## src/rtl/minibyte_pkg.sv

```systemverilog
// Shared types and constants for the minibyte external bus interface.
package minibyte_pkg;

  // Width of the multiplexed address pins.
  localparam int unsigned PIN_W = 8;

  // Width of the shared wait / timeout cycle counter (covers WAIT_STATES and TIMEOUT ranges).
  localparam int unsigned CNT_W = 8;

  // Per-bit output-enable levels; replicated across the data bus by the user.
  localparam logic OE_ALL  = 1'b1;
  localparam logic OE_NONE = 1'b0;

  typedef enum logic [2:0] {
    StIdle,
    StAddrHi,
    StAddrLo,
    StWait,
    StData,
    StDone
  } state_e;

endpackage

```

## src/rtl/minibyte_wait_timer.sv

```systemverilog
// Loadable, saturating cycle counter shared by the wait-state and timeout phases.
//   clk_i / rst_i : clock, synchronous active-high reset
//   clear_i       : load zero (has priority over inc_i)
//   inc_i         : count one cycle
//   last_i        : terminal value for the current phase
//   tc_o          : count equals last_i (this cycle is the final one of the phase)
module minibyte_wait_timer #(
  parameter int unsigned CntW = 8
) (
  input  logic            clk_i,
  input  logic            rst_i,
  input  logic            clear_i,
  input  logic            inc_i,
  input  logic [CntW-1:0] last_i,
  output logic            tc_o
);

  logic [CntW-1:0] cnt_q, cnt_d;

  always_comb begin
    cnt_d = cnt_q;
    if (clear_i) begin
      cnt_d = '0;
    end else if (inc_i && (cnt_q != '1)) begin
      // Saturate instead of wrapping.
      cnt_d = cnt_q + 1'b1;
    end
  end

  always_ff @(posedge clk_i) begin
    if (rst_i) begin
      cnt_q <= '0;
    end else begin
      cnt_q <= cnt_d;
    end
  end

  assign tc_o = (cnt_q == last_i);

endmodule

```

## src/rtl/minibyte_bus_if.sv

```systemverilog
// CPU-to-external multiplexed byte bus bridge.
// A CPU request is broken into an optional high-address strobe phase, a low-address phase,
// fixed wait states and a data phase stretched by ready_in (with timeout abort).
// All outputs are registered copies of a decode of the registered FSM state, so every pin
// reflects the state of the previous cycle.
//   clk_in, rst_in                       : clock, synchronous active-high reset
//   req_in, we_in, addr_in, wdata_in     : CPU request (sampled in IDLE / DONE only)
//   ack_out, err_out, rdata_out          : completion pulse, timeout flag, read data
//   pin_addr_out, ale_out                : multiplexed address pins, high-byte strobe
//   pin_data_in/out, pin_oe_out, we_out  : external data bus and write strobe
//   ready_in                             : external device ready
module minibyte_bus_if
  import minibyte_pkg::*;
#(
  parameter int unsigned ADDR_W      = 16,
  parameter int unsigned DATA_W      = 8,
  parameter int unsigned WAIT_STATES = 1,
  parameter int unsigned TIMEOUT     = 64
) (
  input  logic              clk_in,
  input  logic              rst_in,
  input  logic              req_in,
  input  logic              we_in,
  input  logic [ADDR_W-1:0] addr_in,
  input  logic [DATA_W-1:0] wdata_in,
  output logic              ack_out,
  output logic              err_out,
  output logic [DATA_W-1:0] rdata_out,
  output logic [PIN_W-1:0]  pin_addr_out,
  output logic              ale_out,
  input  logic [DATA_W-1:0] pin_data_in,
  output logic [DATA_W-1:0] pin_data_out,
  output logic [DATA_W-1:0] pin_oe_out,
  output logic              we_out,
  input  logic              ready_in
);

  // Terminal counts: the counter runs 0..N-1 over an N-cycle phase.
  localparam logic [CNT_W-1:0] WaitLast = (WAIT_STATES == 0) ? '0 : CNT_W'(WAIT_STATES - 1);
  localparam logic [CNT_W-1:0] ToLast   = CNT_W'(TIMEOUT - 1);

  state_e state_q, state_d;

  // Captured request.
  logic              we_q, we_d;
  logic [15:0]       addr_q, addr_d;
  logic [DATA_W-1:0] wdata_q, wdata_d;
  // Data-phase result, presented on rdata_out during DONE.
  logic [DATA_W-1:0] rd_buf_q, rd_buf_d;
  logic              timeout_q, timeout_d;

  // Registered outputs.
  logic              ack_q, ack_d;
  logic              err_q, err_d;
  logic [DATA_W-1:0] rdata_q, rdata_d;
  logic [PIN_W-1:0]  pin_addr_q, pin_addr_d;
  logic              ale_q, ale_d;
  logic [DATA_W-1:0] pin_data_q, pin_data_d;
  logic [DATA_W-1:0] pin_oe_q, pin_oe_d;
  logic              we_out_q, we_out_d;

  logic             tmr_clear, tmr_inc, tmr_tc;
  logic [CNT_W-1:0] tmr_last;

  minibyte_wait_timer #(
    .CntW (CNT_W)
  ) u_timer (
    .clk_i   (clk_in),
    .rst_i   (rst_in),
    .clear_i (tmr_clear),
    .inc_i   (tmr_inc),
    .last_i  (tmr_last),
    .tc_o    (tmr_tc)
  );

  // Clear on entry to WAIT or DATA; one counter serves both since they never overlap.
  assign tmr_clear = (state_d != state_q) && ((state_d == StWait) || (state_d == StData));
  assign tmr_last  = (state_q == StWait) ? WaitLast : ToLast;

  // Next-state and request capture.
  always_comb begin
    state_d   = state_q;
    we_d      = we_q;
    addr_d    = addr_q;
    wdata_d   = wdata_q;
    rd_buf_d  = rd_buf_q;
    timeout_d = timeout_q;
    tmr_inc   = 1'b0;

    unique case (state_q)
      StIdle, StDone: begin
        if (req_in) begin
          we_d      = we_in;
          addr_d    = 16'(addr_in);
          wdata_d   = wdata_in;
          timeout_d = 1'b0;
          state_d   = (ADDR_W == 16) ? StAddrHi : StAddrLo;
        end else begin
          state_d = StIdle;
        end
      end
      StAddrHi: state_d = StAddrLo;
      StAddrLo: state_d = (WAIT_STATES == 0) ? StData : StWait;
      StWait: begin
        tmr_inc = 1'b1;
        if (tmr_tc) begin
          state_d = StData;
        end
      end
      StData: begin
        if (ready_in) begin
          if (!we_q) begin
            rd_buf_d = pin_data_in;
          end
          state_d = StDone;
        end else begin
          tmr_inc = 1'b1;
          if (tmr_tc) begin
            timeout_d = 1'b1;
            if (!we_q) begin
              rd_buf_d = '1;
            end
            state_d = StDone;
          end
        end
      end
      default: state_d = StIdle;
    endcase
  end

  // Output decode from the registered state; results are registered once more.
  always_comb begin
    ack_d      = (state_q == StDone);
    err_d      = (state_q == StDone) && timeout_q;
    ale_d      = (state_q == StAddrHi);
    we_out_d   = (state_q == StData) && we_q;
    pin_oe_d   = we_out_d ? {DATA_W{OE_ALL}} : {DATA_W{OE_NONE}};
    pin_data_d = we_out_d ? wdata_q : '0;
    rdata_d    = rdata_q;
    pin_addr_d = pin_addr_q;

    if ((state_q == StDone) && !we_q) begin
      rdata_d = rd_buf_q;
    end
    if (state_q == StAddrHi) begin
      pin_addr_d = addr_q[15:8];
    end else if (state_q == StAddrLo) begin
      pin_addr_d = addr_q[7:0];
    end
  end

  always_ff @(posedge clk_in) begin
    if (rst_in) begin
      state_q    <= StIdle;
      we_q       <= 1'b0;
      addr_q     <= '0;
      wdata_q    <= '0;
      rd_buf_q   <= '0;
      timeout_q  <= 1'b0;
      ack_q      <= 1'b0;
      err_q      <= 1'b0;
      rdata_q    <= '0;
      pin_addr_q <= '0;
      ale_q      <= 1'b0;
      pin_data_q <= '0;
      pin_oe_q   <= '0;
      we_out_q   <= 1'b0;
    end else begin
      state_q    <= state_d;
      we_q       <= we_d;
      addr_q     <= addr_d;
      wdata_q    <= wdata_d;
      rd_buf_q   <= rd_buf_d;
      timeout_q  <= timeout_d;
      ack_q      <= ack_d;
      err_q      <= err_d;
      rdata_q    <= rdata_d;
      pin_addr_q <= pin_addr_d;
      ale_q      <= ale_d;
      pin_data_q <= pin_data_d;
      pin_oe_q   <= pin_oe_d;
      we_out_q   <= we_out_d;
    end
  end

  assign ack_out      = ack_q;
  assign err_out      = err_q;
  assign rdata_out    = rdata_q;
  assign pin_addr_out = pin_addr_q;
  assign ale_out      = ale_q;
  assign pin_data_out = pin_data_q;
  assign pin_oe_out   = pin_oe_q;
  assign we_out       = we_out_q;

endmodule

```

## config.mk

```make
export PLATFORM = asap7
export DESIGN_NAME = minibyte_bus_if
export DESIGN_NICKNAME = d
export VERILOG_FILES = /design/src/rtl/minibyte_pkg.sv /design/src/rtl/minibyte_wait_timer.sv /design/src/rtl/minibyte_bus_if.sv
export SDC_FILE = /design/constraint.sdc
export NUM_CORES = 1
export LEC_CHECK = 0
export BUFFER_PORTS_ARGS = -buffer_cell BUFx2_ASAP7_75t_R
export CAP_MARGIN = 20
export CORE_ASPECT_RATIO = 1.75
export CORE_MARGIN = 1
export CORE_UTILIZATION = 41
export CORNER = TC
export CTS_CLUSTER_SIZE = 14
export DETAILED_ROUTE_END_ITERATION = 6
export MAX_ROUTING_LAYER = M5
export SLEW_MARGIN = 0
export SYNTH_ARGS = -nofsm -noshare
export SYNTH_HDL_FRONTEND = slang
export SYNTH_SLANG_ARGS = --single-unit
```

## constraint.sdc

```tcl
# times in ps, capacitances in fF
create_clock -name clk_in -period 640 [get_ports clk_in]
set_input_delay 96 -clock clk_in [delete_from_list [all_inputs] [get_ports clk_in]]
set_output_delay 96 -clock clk_in [all_outputs]
set_load 2 [all_outputs]
```

==> results by group, run 1 <==
Outcome
  – Status: completed

GRT
  – Global routing usage on M2: 13.34%
  – Gr usage total: 8.703%
  – M3 usage: 13.47%
  – Most used routing layer: M3
  – Total gr overflow: 0
  – First-pass GRT wire length: 1333 um
  – M4 Use GR: 2.436%
  – Pin count of the biggest net entering global routing: 54
  – Vias in the first global route: 2918

Detailed routing
  – M4 WL: 51 um
  – Total routed wirelength: 811 um
  – Vias: 2928
  – Detail Route Antenna Nets: 0
  – Post-route DRC: 0
  – Starting DRT DRC Count: 48
  – M2 wire length: 316 um
  – DR pass1 iterations: 3
  – Drt wl/cell: 1.622 um
  – M3 Wirelength: 398 um
  – Number of vias per cell: 5.856

Worst hold path
  – Path type of the worst min-delay path: in2reg
  – Hold path depth: 2

Synthesis
  – Yosys cell types: 26
  – Complex-gate fraction of the synthesized area: 23.64%
  – Mapped Cells: 338
  – Post-synthesis sequential area ratio: 47.54%
  – XOR/XNOR Fraction of Synth Area: 1.498%
  – Ys Warns: 1
  – Synthesized cell area: 44.78 sq um
  – Synthesized flop and latch total: 73
  – Syn avg cell area: 0.1325 sq um
  – Post-Syn Nets: 375
  – Simple-gate share of the synthesized area: 17.65%
  – Largest family of logic cells by synthesized area: compound AO/OA/AOI/OAI gates
  – Adder-cell share of the synthesized area: 0%

Pwr
  – PwrDens: 5895 nW/um^2
  – Leakage power: 47.67 nW
  – VDD IR max: 1.138 mV

Critical path
  – Most used cell, CP: OA211x2
  – Reg2reg end: wdata_q[1]$_SDFFE_PP0P_
  – Worst EP required: 691 ps
  – Buf/Inv on CP: 2
  – Critical path's slowest cell: OAI21x1
  – Crit-path cells: INVx1 -> OA211x2 -> OAI21x1 -> BUFx3 -> NAND2x1 -> OA211x2
  – Levels on crit path: 6
  – Critical path class: reg2reg
  – Critical path's top delay family: compound AO/OA/AOI/OAI gates
  – Crit. Startpoint: state_q[2]$_SDFF_PP0_
  – R2r worst-path depth: 6
  – Slowest stage delay, CP: 71 ps
  – Crit start category: flip-flop
  – Critical path endpoint category: flip-flop
  – Setup slack, reg-to-reg: 276 ps
  – CP arrival: 415 ps
  – Crit path to: wdata_q[1]$_SDFFE_PP0P_
  – Critical Path Fanout Max: 27
  – RR Startpoint: state_q[2]$_SDFF_PP0_

Floorplan
  – Die Height: 15.82 um
  – Starting Density: 42.36%
  – Core region area: 105.7 sq um
  – FP Rows: 50
  – Die Footprint: 156.6 sq um
  – Chip Width: 9.899 um
  – IO Pins: 73

Clock network
  – TritonCTS Sinks: 73
  – Post-CTS sizing: 0
  – Clock buffer depth: 2
  – Cts bufs inserted: 9
  – Setup bufs post-CTS: 0
  – H-Tree Depth: 3
  – Worst-skew pair later-pin latency: 63 ps
  – Clk pin slew, worst setup/hold paths: 24 ps
  – Clock root buffer: BUFx4
  – TritonCTS clock tree: built
  – Hold buffer count at CTS: 0

Placed design
  – Placement Cell Area: 51.00 sq um
  – Dpl hpwl: 592.4 um
  – PortBufs: 72
  – Placed insts: 484
  – Final GP Congestion: 0.5419

Finish
  – P&R area growth vs syn: 18.46%
  – # diodes: 0
  – Finished Cell Area: 53.04 sq um
  – Proportion of layout cells with a drive suffix above 1: 40.50%
  – Most frequent cells in the layout: 73 x DFFHQNx1, 73 x BUFx2, 50 x INVx1
  – Final net count: 432
  – Finished Layout Cells: 500

Timing
  – Max Freq: 2749 MHz
  – Setup violators final: 0
  – RSZ-0062 raised after global routing: no
  – Final hold violations: 0
  – Worst-margin pin slew: 204.7 ps
  – Final Cycle Share: 56.84%
  – Final Max Tran Viols: 0
  – Final setup TNS: 0 ps
  – Worst slew margin: 36.03%
  – Layout Skew: 3.973 ps
  – Final Critical Period: 363.8 ps

Run
  – MaxCap Viol Count: 0
area by class of cell:
class / count / area, sq um
well taps: 100 / 2.916
fillers: 605 / 52.66
repair buffers: 73 / 5.336
flip-flops and latches: 73 / 21.29
clock buffers: 14 / 1.866
multi-input cells: 186 / 19.16
inverters: 52 / 2.304
clock inverters: 2 / 0.1750
synthesized netlist by cell type:
| library cell | count | area share (%) |
|---|---|---|
| DFFHQNx1 | 73 | 48 |
| INVx1 | 51 | 5.0 |
| OA211x2 | 45 | 12 |
| NAND2x1 | 37 | 7.2 |
| BUFx2 | 22 | 3.6 |
| NOR2x1 | 21 | 4.1 |
| OA21x2 | 14 | 3.2 |
| AO21x1 | 11 | 2.1 |
| OAI21x1 | 11 | 2.9 |
| AOI21x1 | 10 | 2.6 |
| AND3x1 | 7 | 1.4 |
| AND2x2 | 6 | 1.2 |
| OR3x1 | 6 | 1.2 |
| BUFx3 | 5 | 0.98 |
| AND4x1 | 4 | 0.91 |
| OR4x1 | 3 | 0.68 |
| XNOR2x1 | 2 | 0.78 |
| XNOR2x2 | 2 | 0.72 |
| AND2x4 | 1 | 0.33 |
| AND3x2 | 1 | 0.23 |
| AO221x1 | 1 | 0.33 |
| AO22x1 | 1 | 0.29 |
| INVx2 | 1 | 0.13 |
| OA31x2 | 1 | 0.49 |
| OR2x2 | 1 | 0.20 |
| OR5x1 | 1 | 0.26 |
registers in the layout, indices dropped and copies added (netlist names), 3 cells and up:
signal / flops
addr_q: 16
pin_addr_out: 8
pin_data_out: 8
rd_buf_q: 8
rdata_out: 8
u_timer.cnt_q: 8
wdata_q: 8
state_q: 3
metal layers:
metal,part of all wire (%),vias to the layer above
M6,0,0
M7,0,-
M3,49,120
M2,39,1539
M5,5.4,0
M1,-,1223
M4,6.3,46
worst min path at each step:
stage | endpoint | start
5_1_grt | state_q[1]$_SDFF_PP0_ | rst_in
6_report | state_q[1]$_SDFF_PP0_ | rst_in
3_5_place_dp | rd_buf_q[1]$_SDFFE_PP0P_ | rd_buf_q[1]$_SDFFE_PP0P_
3_3_place_gp | rd_buf_q[0]$_SDFFE_PP0P_ | rd_buf_q[0]$_SDFFE_PP0P_
4_1_cts | state_q[1]$_SDFF_PP0_ | rst_in
2_1_floorplan | rd_buf_q[0]$_SDFFE_PP0P_ | rd_buf_q[0]$_SDFFE_PP0P_
kinds of logic (layout without fill, tap and decap cells):
| family | count (synthesis) | count (layout) |
|---|---|---|
| buf+inv | 79 | 141 |
| simple gates | 88 | 88 |
| flops | 73 | 73 |
| xor+xnor | 4 | 4 |
| compound gates | 94 | 94 |
where the power goes:
group          switching (mW)  internal [mW]
registers             0.00848          0.150
clock network          0.0485         0.0560
logic                  0.0249         0.0248
total                  0.0819          0.231
stage by stage:
step	worst slack [ps]	hold slack, ps	total power [mW]	utilization [%]
floorplan	383.2	51.48	0.2051	-
global placement	285.2	52.77	0.2136	48.25
detailed placement	278.7	53.12	0.2142	48.25
CTS	280.7	47.88	0.3146	50.18
global route	262.8	45.90	0.3216	50.18
finish	276.2	49.04	0.3127	50.18
Note: power is estimated with default switching activity, not from simulation.
==> run 2: changes to the inputs <==
- PLACE_DENSITY: not set -> 0.66
- clock period: 640 -> 295 ps (I/O delays scaled with it)
==> run 2 against run 1 <==
Die area stayed put. Sequential power is 120% higher. Routed wire length is 1.1% lower. Non-clock buffer count is 18 higher. Worst setup slack worse by 250 ps. Sequential share of layout area is 1.6 points lower. Clock skew is 0.29 ps lower. Final cell count is 3.6% higher. Worst hold slack worse by 46 ps.
==> results by group, run 2 (synthesized netlist as in run 1, its figures left out) <==
Finish
  – Proportion of layout cells with a drive suffix above 1: 42.82%
  – FILL cells: 591
  – Final net count: 450
  – Register with the most flip-flops: addr_q
  – Most common cell after layout, fill and taps aside: BUFx2
  – Area of the multi-input gates: 19.16 sq um
  – Finished Cell Area: 55.30 sq um
  – Post-layout util: 52.32%
  – Reg area: 21.29 sq um
  – P&R area growth vs syn: 23.51%
  – Finished Layout Cells: 518
  – Most frequent cells in the layout: 80 x BUFx2, 73 x DFFHQNx1, 51 x INVx1
  – # diodes: 0
  – Largest register FFs: 16

Critical path
  – Buf/Inv on CP: 2
  – Critical Path Fanout Max: 22
  – Crit-path cells: INVx1 -> OA211x2 -> OAI21x1 -> BUFx6f -> NAND2x1 -> OA211x2
  – Critical path's slowest cell: DFFHQNx1
  – Slowest stage delay, CP: 56 ps
  – Critical path endpoint category: flip-flop
  – Crit start category: flip-flop
  – Critical path's top delay family: compound AO/OA/AOI/OAI gates
  – CP arrival: 317 ps
  – Most used cell, CP: OA211x2
  – Critical path class: reg2reg
  – Worst EP required: 346 ps

Detailed routing
  – Detail Route Antenna Nets: 0
  – Number of vias per cell: 5.820
  – Starting DRT DRC Count: 71
  – Vias: 3015
  – Total routed wirelength: 802 um
  – Post-route DRC: 0
  – Drt wl/cell: 1.548 um
  – DR pass1 iterations: 2

Pwr
  – Leakage power: 51.11 nW
  – PwrDens: 13540 nW/um^2
  – Reg power frac: 45.7%
  – Clock Power Share: 38.7%
  – Pwr Total: 0.7486 mW
  – Comb pwr share: 15.6%
  – VDD IR max: 4.123 mV
  – Pint: 0.5643 mW
  – Switch share: 24.61%
  – Switching pwr: 0.1843 mW

Floorplan
  – FP Rows: 50
  – Die Height: 15.82 um
  – Starting Density: 42.36%
  – Die Footprint: 156.6 sq um
  – Core region area: 105.7 sq um
  – IO Pins: 73
  – Chip Width: 9.899 um

Timing
  – Hold slack final: 3.002 ps
  – RSZ-0062 raised after global routing: no
  – Worst slew margin: 66.18%
  – Final Critical Period: 265.5 ps
  – Max Freq: 3766 MHz
  – Setup violators final: 0
  – Final setup TNS: 0 ps
  – Final Cycle Share: 90.01%
  – Final hold violations: 0
  – Layout Skew: 3.680 ps
  – Final Max Tran Viols: 0
  – Worst-margin pin slew: 108.2 ps
  – Setup ws final: 29.47 ps

GRT
  – Total gr overflow: 0
  – First-pass GRT wire length: 1299 um
  – Gr usage total: 8.545%
  – Vias in the first global route: 2861
  – Pin count of the biggest net entering global routing: 38

Clock network
  – Post-CTS sizing: 0
  – Clk pin slew, worst setup/hold paths: 24 ps
  – Worst-skew pair later-pin latency: 63 ps
  – H-Tree Depth: 3
  – Cts bufs inserted: 9
  – Clock buffer depth: 2
  – Clock root buffer: BUFx4
  – TritonCTS Sinks: 73
  – TritonCTS clock tree: built

Placed design
  – PortBufs: 72
  – Pre-CTS setup slack: 30.66 ps
  – Placement Cell Area: 51.98 sq um
  – Final GP Congestion: 0.5313
  – Placed insts: 494
  – Dpl hpwl: 607.2 um

Run
  – MaxCap Viol Count: 0

Worst hold path
  – Path type of the worst min-delay path: in2reg

Outcome
  – Status: completed
-- run 2: what timing repair did --
item,in CTS,in global routing
setup buffers,0,0
hold endpoints to repair,5,5
hold buffers,3,5
endpoints found under the setup margin,0,0
-- run 2: area by class of cell --
class | instances | area share, %
inverters | 52 | 4.139
repair buffers | 91 | 12.50
multi-input cells | 186 | 34.64
flip-flops and latches | 73 | 38.49
clock buffers | 14 | 4.614
well taps | 100 | 5.273
clock inverters | 2 | 0.3427
-- run 2: worst register-to-register path: cells and delay by family (launching register included) --
family                 cells  stage delay [ps]
buffers and inverters      2               74
AND/OR/NAND/NOR            1               21
AO/OA/AOI/OAI              3              104
flip-flops                 1               56
-- run 2: final timing paths --
check	slack (ps)	depth (start not counted)	from	endpoint
worst min register to register	53	1	rd_buf_q[6]$_SDFFE_PP0P_	rd_buf_q[6]$_SDFFE_PP0P_
worst max-delay path	29	6	state_q[2]$_SDFF_PP0_	we_q$_SDFFE_PP0P_
worst max register to register	29	6	state_q[2]$_SDFF_PP0_	we_q$_SDFFE_PP0P_
worst min-delay path	3	3	pin_data_in[2]	rd_buf_q[2]$_SDFFE_PP0P_
-- run 2: metal layers --
metal	part of all wire (%)	wire length, um	up-vias	global-route usage [%]
M1	-	-	1259	-
M7	0	0	-	-
M5	6.2	50	0	3.646
M4	6.5	52	51	2.100
M3	49	394	153	13.14
M2	38	304	1552	13.24
M6	0	0	0	-
-- run 2: power by group through the flow --
stage,clock network [mW],logic (mW),registers [mW]
floorplan,0,0.0932,0.352
global placement,0,0.114,0.355
detailed placement,0,0.115,0.355
CTS,0.293,0.117,0.342
global route,0.302,0.124,0.343
finish,0.290,0.117,0.342
